[config.mk]
export PLATFORM = asap7
export DESIGN_NAME = demux_lane_deser4_flat
export DESIGN_NICKNAME = d
export VERILOG_FILES = /design/src/rtl/demux_pkg.sv /design/src/rtl/demux_lane_deser4_if.sv /design/src/rtl/lane_shifter.sv /design/src/rtl/demux_lane_deser4.sv /design/src/flat_wrapper.sv
export SDC_FILE = /design/constraint.sdc
export NUM_CORES = 1
export LEC_CHECK = 0
export BUFFER_PORTS_ARGS = -buffer_cell BUFx2_ASAP7_75t_R
export CORE_ASPECT_RATIO = 1.4
export CORE_UTILIZATION = 60
export CORNER = TC
export CTS_CLUSTER_DIAMETER = 40
export DETAILED_ROUTE_END_ITERATION = 6
export PLACE_DENSITY = 0.78
export SLEW_MARGIN = 20
export SYNTH_ARGS = -nofsm -noshare
export SYNTH_HDL_FRONTEND = slang
export SYNTH_HIERARCHICAL = 1
export SYNTH_MINIMUM_KEEP_SIZE = 0
export SYNTH_SLANG_ARGS = --single-unit
[constraint.sdc]
# times in ps, capacitances in fF
create_clock -name clk -period 550 [get_ports clk]
set_input_delay 27.5 -clock clk [delete_from_list [all_inputs] [get_ports clk]]
set_output_delay 27.5 -clock clk [all_outputs]
set_load 1 [all_outputs]
[src/rtl/demux_pkg.sv]
// Shared lane constants, lane index type and the round-robin pick helper
// used by the demux lane deserializer.
package demux_pkg;

  localparam int unsigned LANES     = 4;
  localparam int unsigned OVF_CNT_W = 8;

  typedef logic [1:0] lane_t;

  // First requesting lane at or after ptr, wrapping; returns ptr when nothing requests.
  function automatic lane_t rr_pick(input logic [LANES-1:0] req, input lane_t ptr);
    lane_t idx;
    rr_pick = ptr;
    for (int k = LANES - 1; k >= 0; k--) begin
      idx = ptr + lane_t'(k);
      if (req[idx]) rr_pick = idx;
    end
  endfunction

endpackage

[src/rtl/demux_lane_deser4_if.sv]
// Valid/ready word stream carrying assembled words and their source lane.
interface demux_lane_deser4_if #(
  parameter int unsigned WIDTH = 8
);
  import demux_pkg::*;

  logic             out_vld;
  logic             out_rdy;
  logic [WIDTH-1:0] out_data;
  lane_t            out_lane;

  modport master (output out_vld, output out_data, output out_lane, input out_rdy);
  modport slave  (input out_vld, input out_data, input out_lane, output out_rdy);

endinterface

[src/rtl/lane_shifter.sv]
// One demux lane: shift register, bit counter and a single-entry holding register.
// done pulses on the cycle the last bit of a word is shifted in.
module lane_shifter #(
  parameter int unsigned WIDTH = 8
) (
  input  logic             clk,
  input  logic             rst,
  input  logic             shift,
  input  logic             din,
  input  logic             drain,
  output logic [WIDTH-1:0] hold,
  output logic             full,
  output logic             done
);

  localparam int unsigned CntW = $clog2(WIDTH);

  logic [WIDTH-1:0] sr_q, sr_d;
  logic [WIDTH-1:0] hold_q, hold_d;
  logic [CntW-1:0]  cnt_q, cnt_d;
  logic             full_q, full_d;

  always_comb begin
    sr_d   = sr_q;
    cnt_d  = cnt_q;
    hold_d = hold_q;
    full_d = full_q;
    done   = 1'b0;
    if (drain) full_d = 1'b0;
    if (shift) begin
      sr_d = {sr_q[WIDTH-2:0], din};
      if (cnt_q == CntW'(WIDTH - 1)) begin
        cnt_d = '0;
        done  = 1'b1;
        // A word landing on an undrained full slot is dropped; hold keeps the old word.
        if (!full_q || drain) begin
          hold_d = sr_d;
          full_d = 1'b1;
        end
      end else begin
        cnt_d = cnt_q + 1'b1;
      end
    end
  end

  always_ff @(posedge clk) begin
    if (rst) begin
      sr_q   <= '0;
      cnt_q  <= '0;
      hold_q <= '0;
      full_q <= 1'b0;
    end else begin
      sr_q   <= sr_d;
      cnt_q  <= cnt_d;
      hold_q <= hold_d;
      full_q <= full_d;
    end
  end

  assign hold = hold_q;
  assign full = full_q;

endmodule

[src/rtl/demux_lane_deser4.sv]
// Four-lane deserializer behind a 1-to-4 demux with a round-robin merged output stream.
// Optional macro DESER_OVF_CNT_EN adds per-lane saturating drop counters on ovf_cnt.
module demux_lane_deser4
  import demux_pkg::*;
#(
  parameter int unsigned WIDTH = 8
) (
  input  logic                  clk,
  input  logic                  rst,
  input  logic                  bit_vld,
  input  lane_t                 sel,
  input  logic                  y0,
  input  logic                  y1,
  input  logic                  y2,
  input  logic                  y3,
  demux_lane_deser4_if.master   stream,
  output logic [LANES-1:0]      ovf,
  input  logic                  ovf_clr
`ifdef DESER_OVF_CNT_EN
  ,
  output logic [LANES*OVF_CNT_W-1:0] ovf_cnt
`endif
);

  logic [LANES-1:0] y, full, done, drain, drop;
  logic [WIDTH-1:0] hold [LANES];
  lane_t            win;
  logic             free, grant;

  lane_t            rr_ptr_q, rr_ptr_d;
  logic             out_vld_q, out_vld_d;
  logic [WIDTH-1:0] out_data_q, out_data_d;
  lane_t            out_lane_q, out_lane_d;
  logic [LANES-1:0] ovf_q, ovf_d;

  assign y = {y3, y2, y1, y0};

  for (genvar i = 0; i < LANES; i++) begin : g_lane
    lane_shifter #(
      .WIDTH (WIDTH)
    ) u_lane (
      .clk   (clk),
      .rst   (rst),
      .shift (bit_vld && (sel == lane_t'(i))),
      .din   (y[i]),
      .drain (drain[i]),
      .hold  (hold[i]),
      .full  (full[i]),
      .done  (done[i])
    );
  end

  assign win   = rr_pick(full, rr_ptr_q);
  assign free  = !out_vld_q || stream.out_rdy;
  assign grant = free && (|full);
  assign drain = grant ? (LANES'(1) << win) : '0;
  assign drop  = done & full & ~drain;

  always_comb begin
    out_vld_d  = out_vld_q;
    out_data_d = out_data_q;
    out_lane_d = out_lane_q;
    rr_ptr_d   = rr_ptr_q;
    if (free) out_vld_d = grant;
    if (grant) begin
      out_data_d = hold[win];
      out_lane_d = win;
      rr_ptr_d   = win + lane_t'(1);
    end
    // A new overflow wins over a simultaneous clear on its own lane.
    ovf_d = (ovf_clr ? '0 : ovf_q) | drop;
  end

  always_ff @(posedge clk) begin
    if (rst) begin
      out_vld_q  <= 1'b0;
      out_data_q <= '0;
      out_lane_q <= '0;
      rr_ptr_q   <= '0;
      ovf_q      <= '0;
    end else begin
      out_vld_q  <= out_vld_d;
      out_data_q <= out_data_d;
      out_lane_q <= out_lane_d;
      rr_ptr_q   <= rr_ptr_d;
      ovf_q      <= ovf_d;
    end
  end

  assign stream.out_vld  = out_vld_q;
  assign stream.out_data = out_data_q;
  assign stream.out_lane = out_lane_q;
  assign ovf             = ovf_q;

`ifdef DESER_OVF_CNT_EN
  logic [OVF_CNT_W-1:0] cnt_q [LANES];
  logic [OVF_CNT_W-1:0] cnt_d [LANES];

  always_comb begin
    for (int i = 0; i < LANES; i++) begin
      cnt_d[i] = ovf_clr ? '0 : cnt_q[i];
      if (drop[i] && (cnt_d[i] != '1)) cnt_d[i] = cnt_d[i] + 1'b1;
    end
  end

  always_ff @(posedge clk) begin
    for (int i = 0; i < LANES; i++) begin
      if (rst) cnt_q[i] <= '0;
      else     cnt_q[i] <= cnt_d[i];
    end
  end

  always_comb begin
    ovf_cnt = '0;
    for (int i = 0; i < LANES; i++) ovf_cnt[i*OVF_CNT_W +: OVF_CNT_W] = cnt_q[i];
  end
`endif

endmodule

[src/flat_wrapper.sv]
// flat-port wrapper written by rule: the top's interface ports become plain ports
module demux_lane_deser4_flat import demux_pkg::*;
#(
  parameter int unsigned WIDTH = 8
)
  (clk, rst, bit_vld, sel, y0, y1, y2, y3, ovf, ovf_clr, stream_out_vld, stream_out_data, stream_out_lane, stream_out_rdy);
  demux_lane_deser4_if #(.WIDTH(WIDTH)) stream_i ();
  input  logic clk;
  input  logic rst;
  input  logic bit_vld;
  input  lane_t sel;
  input  logic y0;
  input  logic y1;
  input  logic y2;
  input  logic y3;
  output logic [LANES-1:0] ovf;
  input  logic ovf_clr;
  output wire logic [$bits(stream_i.out_vld)-1:0] stream_out_vld;
  output wire logic [$bits(stream_i.out_data)-1:0] stream_out_data;
  output wire logic [$bits(stream_i.out_lane)-1:0] stream_out_lane;
  input wire logic [$bits(stream_i.out_rdy)-1:0] stream_out_rdy;
  assign stream_out_vld = stream_i.out_vld;
  assign stream_out_data = stream_i.out_data;
  assign stream_out_lane = stream_i.out_lane;
  assign stream_i.out_rdy = stream_out_rdy;
  demux_lane_deser4 #(.WIDTH(WIDTH)) u_core (.clk(clk), .rst(rst), .bit_vld(bit_vld), .sel(sel), .y0(y0), .y1(y1), .y2(y2), .y3(y3), .stream(stream_i), .ovf(ovf), .ovf_clr(ovf_clr));
endmodule
==> flow_metrics.env, run 1 <==
export IMPL_drt_m2_wl_um=413
export IMPL_drc=0
export IMPL_layout_nets=514
export IMPL_post_place_ws_ps=102
export IMPL_ys_ff_latch=93
export IMPL_clk_pin_slew_worst_paths_ps=26
export IMPL_skew_ps=4.50
export IMPL_grtUsageTotal_pct=8.45
export IMPL_syn_instance_count=484
export IMPL_cp_start_kind="register"
export IMPL_design_core_area_um2=107
export IMPL_synth_top_cell_area_share_pct=41.2
export IMPL_cts_resized=0
export IMPL_die_h_um=14.4
export IMPL_hold_class="in2reg"
export IMPL_drtPass1Iterations=4
export IMPL_cts_root_buf="BUFx4"
export IMPL_required_ps=598
export IMPL_cp_arrival_ps=508
export IMPL_wl_per_cell_um=1.77
export IMPL_power_density_nw_per_um2=4700
export IMPL_postCtsSetupBuffers=0
export IMPL_dpl_hpwl_um=797
export IMPL_place_inst=576
export IMPL_criticalPathCategory="reg2reg"
export IMPL_final_cell_area_um2=69.6
export IMPL_port_buffer_count=25
export IMPL_routed_wl_m3_um=553
export IMPL_cts_buffers=9
export IMPL_status="finished clean"
export IMPL_synth_cell_types=33
export IMPL_drt_iter0_drc=128
export IMPL_setup_tns_ps=0
export IMPL_power_mw=0.327
export IMPL_fin_cells=595
export IMPL_ys_seq_area_share_pct=41.2
export IMPL_drv_cap=0
export IMPL_whs_ps=7.39
export IMPL_irDropWorstVdd_mv=1.67
export IMPL_num_rows=45
export IMPL_rsz0062_at_grt="no"
export IMPL_clk_path_buf_depth=2
export IMPL_syn_to_final_growth_pct=5.74
export IMPL_place_area_um2=67.9
export IMPL_dieArea_um2=156
export IMPL_cts_tree="built"
export IMPL_fmax_mhz=2170
export IMPL_drt_wl_total_um=1050
export IMPL_worstSkewPairLatency_ps=64
export IMPL_min_period_ps=460
export IMPL_grt_pass1_vias=3770
export IMPL_overflow=0
export IMPL_cts_sinks=93
export IMPL_worstPathCellList="INVx1 -> NAND2x1 -> OA211x2 -> OAI21x1 -> AND3x1 -> NOR2x2 -> OR5x1 -> AOI221x1"
export IMPL_slowest_stage="OR5x1"
export IMPL_yosysWarningCount=37
export IMPL_max_slew_margin_rel_pct=57.5
export IMPL_path_delay_family="simple AND/OR/NAND/NOR gates"
export IMPL_vias=4150
export IMPL_route_m4_wl_um=55
export IMPL_setup_viol=0
export IMPL_leakage_nw=62.6
export IMPL_avgSynthCellArea_um2=0.136
export IMPL_cts_htree_levels=3
export IMPL_tightest_slew_ps=136
export IMPL_netlist_top_cells_area="DFFHQNx1, AOI221x1, OA211x2"
export IMPL_holdBufCountCts=6
export IMPL_pin_count=26
export IMPL_drive_above_1_share_pct=33.3
export IMPL_antennaDiodeCount=0
export IMPL_die_w_um=10.9
export IMPL_grt_pass1_wl_um=1750
export IMPL_gp_routability_congestion=0.596
export IMPL_fin_util_pct=65.1
export IMPL_max_stage_delay_ps=81
export IMPL_grt_max_degree=27
export IMPL_path_buf_inv=1
export IMPL_vias_per_cell=6.97
export IMPL_critPathMaxFanout=22
export IMPL_yosys_area_top_type="DFFHQNx1"
export IMPL_synthesis_nets=495
export IMPL_antenna_left=0
export IMPL_hold_viol_final=0
export IMPL_fin_crit_sh_pct=83.6
export IMPL_synth_area_um2=65.8
export IMPL_final_setup_worst_slack_ps=90.0
export IMPL_cp_end_kind="register"
export IMPL_finalMaxSlewViolations=0
export IMPL_start_util_pct=61.6
[flip-flops by register name, summed over array words and instances (netlist names)]
name                        cells
u_core/g_lane.u_lane/cnt_q     12
u_core/g_lane.u_lane/full       4
u_core/g_lane.u_lane/hold      32
u_core/g_lane.u_lane/sr_q      28
u_core/ovf                      4
u_core/rr_ptr_q                 2
u_core/stream.out_data          8
u_core/stream.out_lane          2
u_core/stream.out_vld           1
[cell usage after synthesis (all sizes together)]
cell / count
AO31: 1
OR5: 4
AND3: 13
DFFHQN: 93
OA21: 31
AND2: 29
AO21: 4
AOI221: 33
XOR2: 1
OR4: 1
OR3: 10
AO22: 8
AND4: 4
AO32: 2
NOR2: 28
XNOR2: 4
NOR3: 5
OR2: 3
AO221: 8
AOI21: 1
INV: 99
OA31: 4
OA211: 40
NAND2: 30
OAI21: 3
BUF: 25
[power breakdown]
group	total, mW	internal, mW	switching [mW]	leakage [nW]
Combinational	0.0225	0.0102	0.0123	40.7
Sequential	0.207	0.204	0.00321	20.5
Clock	0.0975	0.0362	0.0613	1.43
Total	0.327	0.250	0.0767	62.6
[layer usage]
metal	global-route usage [%]	part of all wire (%)
M3	17.9	53
M6	0	0
M7	0	0
M5	2.90	2.9
M2	18.2	39
M4	1.99	5.2
[layout make-up]
class                      count  area (um^2)
sequential                    93         27.1
tap                           90         2.62
clock buffer                  11         1.11
multi-input combinational    267         31.8
fill                         570         37.3
timing repair buffer          33         2.43
clock inverter                 2        0.146
inverter                      99         4.40
[worst reg2reg max path, delay by kind of cell, from the launching register on]
| kind | cells | stage delay, ps |
|---|---|---|
| simple gates | 4 | 200 |
| compound gates | 3 | 132 |
| flops | 1 | 73 |
| buf+inv | 1 | 41 |
[logic make-up after synthesis]
family	Yosys count	share of synthesized area (%)
compound gates	135	28.8
simple gates	127	18.3
buf+inv	124	10.5
flops	93	41.2
xor+xnor	5	1.22
[placed cells by master (no fill, tap or decap), types with 4 or more instances in the layout]
cell type and n:
OA211x2 40, NOR2x1 24, NOR3x1 5, BUFx4 9, AOI221x1 33, INVx1 94, AND4x1 4, XNOR2x2 4
AND3x1 13, AO21x1 4, OR3x1 10, AND2x2 28, OA21x2 31, DFFHQNx1 93, OA31x2 4, INVx2 5
OR5x1 4, AO221x1 8, BUFx2 32, AO22x1 8, NOR2x2 4, NAND2x1 30
[path summary, 6_finish.rpt]
check,startpoint,endpoint,slack [ps],cells after the start
setup reg to reg,u_core/g_lane[0].u_lane/full,u_core/g_lane[2].u_lane/hold[6],90,8
hold / removal,y1,u_core/g_lane[1].u_lane/hold[0],7,4
hold reg to reg,u_core/g_lane[0].u_lane/hold[1],u_core/g_lane[0].u_lane/hold[1],61,1
setup / recovery,u_core/g_lane[0].u_lane/full,u_core/g_lane[2].u_lane/hold[6],90,8
Note: power is estimated with default switching activity, not from simulation.
==> inputs of run 2 (changes only) <==
clock period = 470 ps   (was 550 ps; I/O delays follow)
==> run 2 against run 1 <==
Die area unchanged. Combinational power is 17% higher. Critical path depth unchanged. Hold slack got worse by 5.7 ps. Via count is 0.22% lower. Count of clock-buffer cells in the layout increased by 2. Sequential power up 17%. Sequential share of layout area fell by 0.32 points. Register-to-register slack lost 63 ps. Flip-flop and latch count did not move. Critical path type unchanged. Largest cell class unchanged. Highest routed layer unchanged.
==> flow_metrics.env, run 2 (synthesis results as in run 1) <==
export IMPL_die_h_um=14.4
export IMPL_cp_start_kind="register"
export IMPL_min_period_ps=443
export IMPL_clk_pin_slew_worst_paths_ps=25
export IMPL_dpl_hpwl_um=797
export IMPL_whs_ps=1.68
export IMPL_drv_cap=0
export IMPL_final_cell_mix="INVx1, DFFHQNx1, OA211x2"
export IMPL_drt_wl_total_um=1080
export IMPL_syn_to_final_growth_pct=6.62
export IMPL_max_slew_margin_rel_pct=62.7
export IMPL_route_m4_wl_um=59
export IMPL_num_rows=45
export IMPL_setup_viol=0
export IMPL_grt_max_degree=25
export IMPL_cts_buffers=9
export IMPL_tightest_slew_ps=119
export IMPL_hp_start="ovf_clr"
export IMPL_die_w_um=10.9
export IMPL_final_common_cell="INVx1"
export IMPL_hold_viol_final=0
export IMPL_cp_arrival_ps=492
export IMPL_startpoint="u_core/g_lane[0].u_lane/full"
export IMPL_drive_above_1_share_pct=33.4
export IMPL_r2r_start="u_core/g_lane[0].u_lane/full"
export IMPL_cts_root_buf="BUFx4"
export IMPL_fmax_mhz=2260
export IMPL_setup_tns_ps=0
export IMPL_hold_class="in2reg"
export IMPL_cts_tree="built"
export IMPL_criticalPathCategory="reg2reg"
export IMPL_reg2regPathDepth=8
export IMPL_grt_pass1_wl_um=1800
export IMPL_grtUsageTotal_pct=8.64
export IMPL_hold_path_depth=4
export IMPL_drt_m2_wl_um=425
export IMPL_cts_htree_levels=3
export IMPL_gp_routability_congestion=0.614
export IMPL_postCtsSetupBuffers=0
export IMPL_worstSkewPairLatency_ps=65
export IMPL_layout_nets=515
export IMPL_final_seq_area_um2=27.1
export IMPL_required_ps=519
export IMPL_routed_wl_m3_um=567
export IMPL_drt_iter0_drc=138
export IMPL_dieArea_um2=156
export IMPL_skew_ps=4.54
export IMPL_antennaDiodeCount=0
export IMPL_start_util_pct=61.6
export IMPL_vias_per_cell=6.95
export IMPL_grt_pass1_vias=3943
export IMPL_irDropWorstVdd_mv=1.94
export IMPL_vias=4141
export IMPL_rsz0062_at_grt="no"
export IMPL_status="finished clean"
export IMPL_design_core_area_um2=107
export IMPL_port_buffer_count=25
export IMPL_cts_sinks=93
export IMPL_pin_count=26
export IMPL_finalMaxSlewViolations=0
export IMPL_antenna_left=0
export IMPL_drc=0
export IMPL_critPathMaxFanout=14
export IMPL_power_density_nw_per_um2=5870
export IMPL_power_mw=0.412
export IMPL_routed_top_layer="M5"
export IMPL_wl_per_cell_um=1.81
export IMPL_drtPass1Iterations=5
export IMPL_cp_end_kind="register"
export IMPL_largest_register_ffs=32
export IMPL_holdBufCountCts=6
export IMPL_fin_crit_sh_pct=94.3
export IMPL_overflow=0
export IMPL_leakage_nw=63.7
export IMPL_cts_resized=0
export IMPL_multi_input_area_um2=31.8
export IMPL_nFillCells=604
export IMPL_clk_path_buf_depth=2
[run 2: changes by cell type in the layout (fill, tap and decap cells not counted)]
cell / change
BUFx10: +1
BUFx24: +1
BUFx3: +1
INVx3: -2
[run 2: layer usage]
| layer | track usage, % | vias up |
|---|---|---|
| M7 | 0 | - |
| M6 | 0 | 0 |
| M5 | 2.53 | 0 |
| M4 | 2.63 | 30 |
| M3 | 18.5 | 169 |
| M2 | 18.1 | 2250 |
| M1 | - | 1692 |
[run 2: area by class of cell]
| class | count | share of cell area (%) |
|---|---|---|
| Clock buffer | 13 | 2.49 |
| Inverter | 99 | 6.27 |
| Multi-Input combinational cell | 267 | 45.3 |
| Sequential cell | 93 | 38.6 |
| Tap cell | 90 | 3.74 |
| Timing Repair Buffer | 34 | 3.59 |
[run 2: stage by stage]
| step | util, % | cells | area [um^2] | worst slack, ps |
|---|---|---|---|---|
| finish | 65.6 | 596 | 70.2 | 26.8 |
| global route | 65.6 | 596 | 70.2 | 15.2 |
| CTS | 65.6 | 596 | 70.2 | 32.4 |
| detailed placement | 63.6 | 577 | 68.0 | 39.1 |
| global placement | 63.6 | 577 | 68.0 | 51.5 |
| floorplan | - | 484 | 65.8 | 64.6 |
[run 2: report_power, final]
| part | internal, mW | switching [mW] |
|---|---|---|
| clock network | 0.0706 | 0.0730 |
| logic | 0.0119 | 0.0145 |
| registers | 0.238 | 0.00374 |
[run 2: critical path: stages (launching register included)]
cell,delay [ps]
DFFHQNx1,73
INVx1,41
NAND2x1,19
OA211x2,44
OAI21x1,45
AND3x1,61
NOR2x2,33
OR5x1,82
AOI221x1,25
[run 2: path summary, 6_finish.rpt]
| kind | end | slack [ps] |
|---|---|---|
| setup reg to reg | u_core/g_lane[2].u_lane/hold[5] | 27 |
| hold reg to reg | u_core/g_lane[3].u_lane/hold[7] | 61 |
| hold / removal | u_core/ovf[2] | 2 |
| setup / recovery | u_core/g_lane[2].u_lane/hold[5] | 27 |
==> inputs of run 3 (changes only) <==
MAX_ROUTING_LAYER = M5   (was not set)
SYNTH_HIERARCHICAL = not set   (was 1)
SYNTH_MINIMUM_KEEP_SIZE = not set   (was 0)
==> run 3 against run 2 <==
First-iteration DRC count grew 46%. Critical endpoint is now u_core.g_lane[3].u_lane.hold[0]. Flip-flop and latch count is the same. Largest power group unchanged. Sequential share of layout area grew 0.76 points.
==> flow_metrics.env, run 3 <==
export IMPL_status="finished clean"
export IMPL_die_w_um=10.7
export IMPL_synth_cell_types=32
export IMPL_yosysWarningCount=1
export IMPL_drt_iter0_drc=202
export IMPL_grt_pass1_vias=3811
export IMPL_startpoint="u_core.g_lane[2].u_lane.full"
export IMPL_reg2regPathDepth=6
export IMPL_start_util_pct=62.1
export IMPL_fin_crit_sh_pct=84.6
export IMPL_criticalPathCategory="reg2reg"
export IMPL_max_stage_delay_ps=84
export IMPL_skew_ps=4.57
export IMPL_fmax_mhz=2520
export IMPL_rsz0062_at_grt="no"
export IMPL_worstPathCellList="INVx1 -> AO22x1 -> AO221x1 -> OR4x1 -> OAI21x1 -> AOI221x1"
export IMPL_drt_m2_wl_um=421
export IMPL_drtPass1Iterations=4
export IMPL_critPathMaxFanout=15
export IMPL_clk_path_buf_depth=2
export IMPL_final_cell_area_um2=68.8
export IMPL_final_cell_mix="DFFHQNx1, OA211x2, INVx1"
export IMPL_netlist_top_cells_count="DFFHQNx1, OA211x2, INVx1"
export IMPL_grt_pass1_wl_um=1800
export IMPL_clk_pin_slew_worst_paths_ps=27
export IMPL_power_mw=0.430
export IMPL_gp_routability_congestion=0.630
export IMPL_leakage_nw=62.8
export IMPL_antenna_left=0
export IMPL_slowest_stage="DFFHQNx1"
export IMPL_place_area_um2=65.7
export IMPL_dieArea_um2=152
export IMPL_drc=0
export IMPL_nFillCells=571
export IMPL_crit_path_end="u_core.g_lane[3].u_lane.hold[0]"
export IMPL_finalMaxSlewViolations=0
export IMPL_netlist_top_cells_area="DFFHQNx1, OA211x2, AOI221x1"
export IMPL_route_m4_wl_um=71
export IMPL_die_h_um=14.2
export IMPL_irDropWorstVdd_mv=2.14
export IMPL_r2r_end="u_core.g_lane[3].u_lane.hold[0]"
export IMPL_vias_per_cell=7.33
export IMPL_setup_tns_ps=0
export IMPL_power_density_nw_per_um2=6250
export IMPL_synthesis_nets=460
export IMPL_num_rows=44
export IMPL_cts_buffers=9
export IMPL_layout_nets=478
export IMPL_fin_util_pct=67.1
export IMPL_drv_cap=0
export IMPL_max_slew_margin_rel_pct=38.7
export IMPL_syn_instance_count=449
export IMPL_ys_ff_latch=93
export IMPL_wl_per_cell_um=1.99
export IMPL_min_period_ps=397
export IMPL_final_common_cell="DFFHQNx1"
export IMPL_syn_to_final_growth_pct=8.01
export IMPL_drt_wl_total_um=1110
export IMPL_synth_area_um2=63.7
export IMPL_setup_viol=0
export IMPL_cp_arrival_ps=453
export IMPL_design_core_area_um2=103
export IMPL_cts_sinks=93
export IMPL_cp_end_kind="register"
export IMPL_overflow=0
export IMPL_synth_top_cell_area_share_pct=42.5
export IMPL_ys_seq_area_share_pct=42.5
export IMPL_synth_most_common_cell="DFFHQNx1"
export IMPL_routed_wl_m3_um=588
export IMPL_dpl_hpwl_um=807
export IMPL_antennaDiodeCount=0
export IMPL_cts_tree="built"
export IMPL_hold_class="in2reg"
export IMPL_final_seq_area_um2=27.1
export IMPL_rrSetupSlack_ps=73
export IMPL_grt_max_degree=54
export IMPL_cts_root_buf="BUFx4"
export IMPL_port_buffer_count=25
export IMPL_whs_ps=3.51
export IMPL_pin_count=26
export IMPL_vias=4102
export IMPL_tightest_slew_ps=196
export IMPL_required_ps=526
export IMPL_cts_htree_levels=3
export IMPL_yosys_area_top_type="DFFHQNx1"
export IMPL_cp_start_kind="register"
export IMPL_synth_ff_type="DFFHQNx1"
export IMPL_r2r_start="u_core.g_lane[2].u_lane.full"
export IMPL_async_flop_share_pct=0
export IMPL_grtUsageTotal_pct=12.1
export IMPL_largest_register_ffs=32
export IMPL_drive_above_1_share_pct=36.0
export IMPL_multi_input_area_um2=32.0
export IMPL_avgSynthCellArea_um2=0.142
export IMPL_worstSkewPairLatency_ps=65
export IMPL_hold_viol_final=0
[run 3: changes by cell type after synthesis, sizes merged, moves of 8 or more]
cell	change
INV	-52
NOR2	-17
OA21	-17
AOI211	+15
AOI221	-13
OR3	+13
AOI21	+11
OAI21	+10
OA211	+8
[run 3: per-stage QoR]
stage / worst slack, ps / std cells
floorplan: 156 / 449
global placement: 95.9 / 534
detailed placement: 86.4 / 534
CTS: 77.5 / 558
global route: 60.5 / 560
finish: 72.5 / 560
[run 3: worst min-delay path by stage]
stage	from	to	slack, ps	cells past startpoint
after CTS	y2	u_core.g_lane[2].u_lane.hold[0]	2	4
after global routing	ovf_clr	u_core.ovf[3]	2	4
final	y2	u_core.g_lane[2].u_lane.hold[0]	4	4
after floorplan	y0	u_core.g_lane[0].u_lane.hold[0]	33	2
after global placement	y0	u_core.g_lane[0].u_lane.hold[0]	54	3
after detailed placement	y0	u_core.g_lane[0].u_lane.hold[0]	54	3
[run 3: cell families (layout without fill, tap and decap cells)]
logic type      count (synthesis)  count (layout)  synth area share [%]
compound gates                147             147                  31.2
xor+xnor                        4               4                  1.01
buf+inv                        77             100                  7.25
simple gates                  128             128                  18.0
flops                          93              93                  42.5
[run 3: critical path: cells and delay by family (launching register included)]
family                 cells  cell delay, ps
AO/OA/AOI/OAI              4             194
flip-flops                 1              84
AND/OR/NAND/NOR            1              72
buffers and inverters      1              35
[run 3: repair_timing]
action	CTS	global route
hold buffers	8	0
hold endpoints to repair	13	0
setup buffers	0	0
resized for setup	0	0
[run 3: final cells by class]
cell class	count	share of cell area (%)
Tap cell	88	3.73
Timing Repair Buffer	37	4.17
Sequential cell	93	39.4
Multi-Input combinational cell	279	46.5
Clock buffer	16	3.24
Inverter	47	2.99
[run 3: metal layers]
layer	vias up	global-route usage, %	part of all wire (%)
M7	-	-	0
M6	0	-	0
M5	0	3.16	3.0
M4	24	1.93	6.4
M3	173	19.8	53
M2	2260	20.0	38
M1	1645	-	-
[run 3: report_power, final]
part	switching [mW]	internal, mW	total (mW)
Combinational	0.0122	0.0103	0.0226
Clock	0.0767	0.0888	0.166
Sequential	0.00398	0.238	0.242
Total	0.0930	0.337	0.430
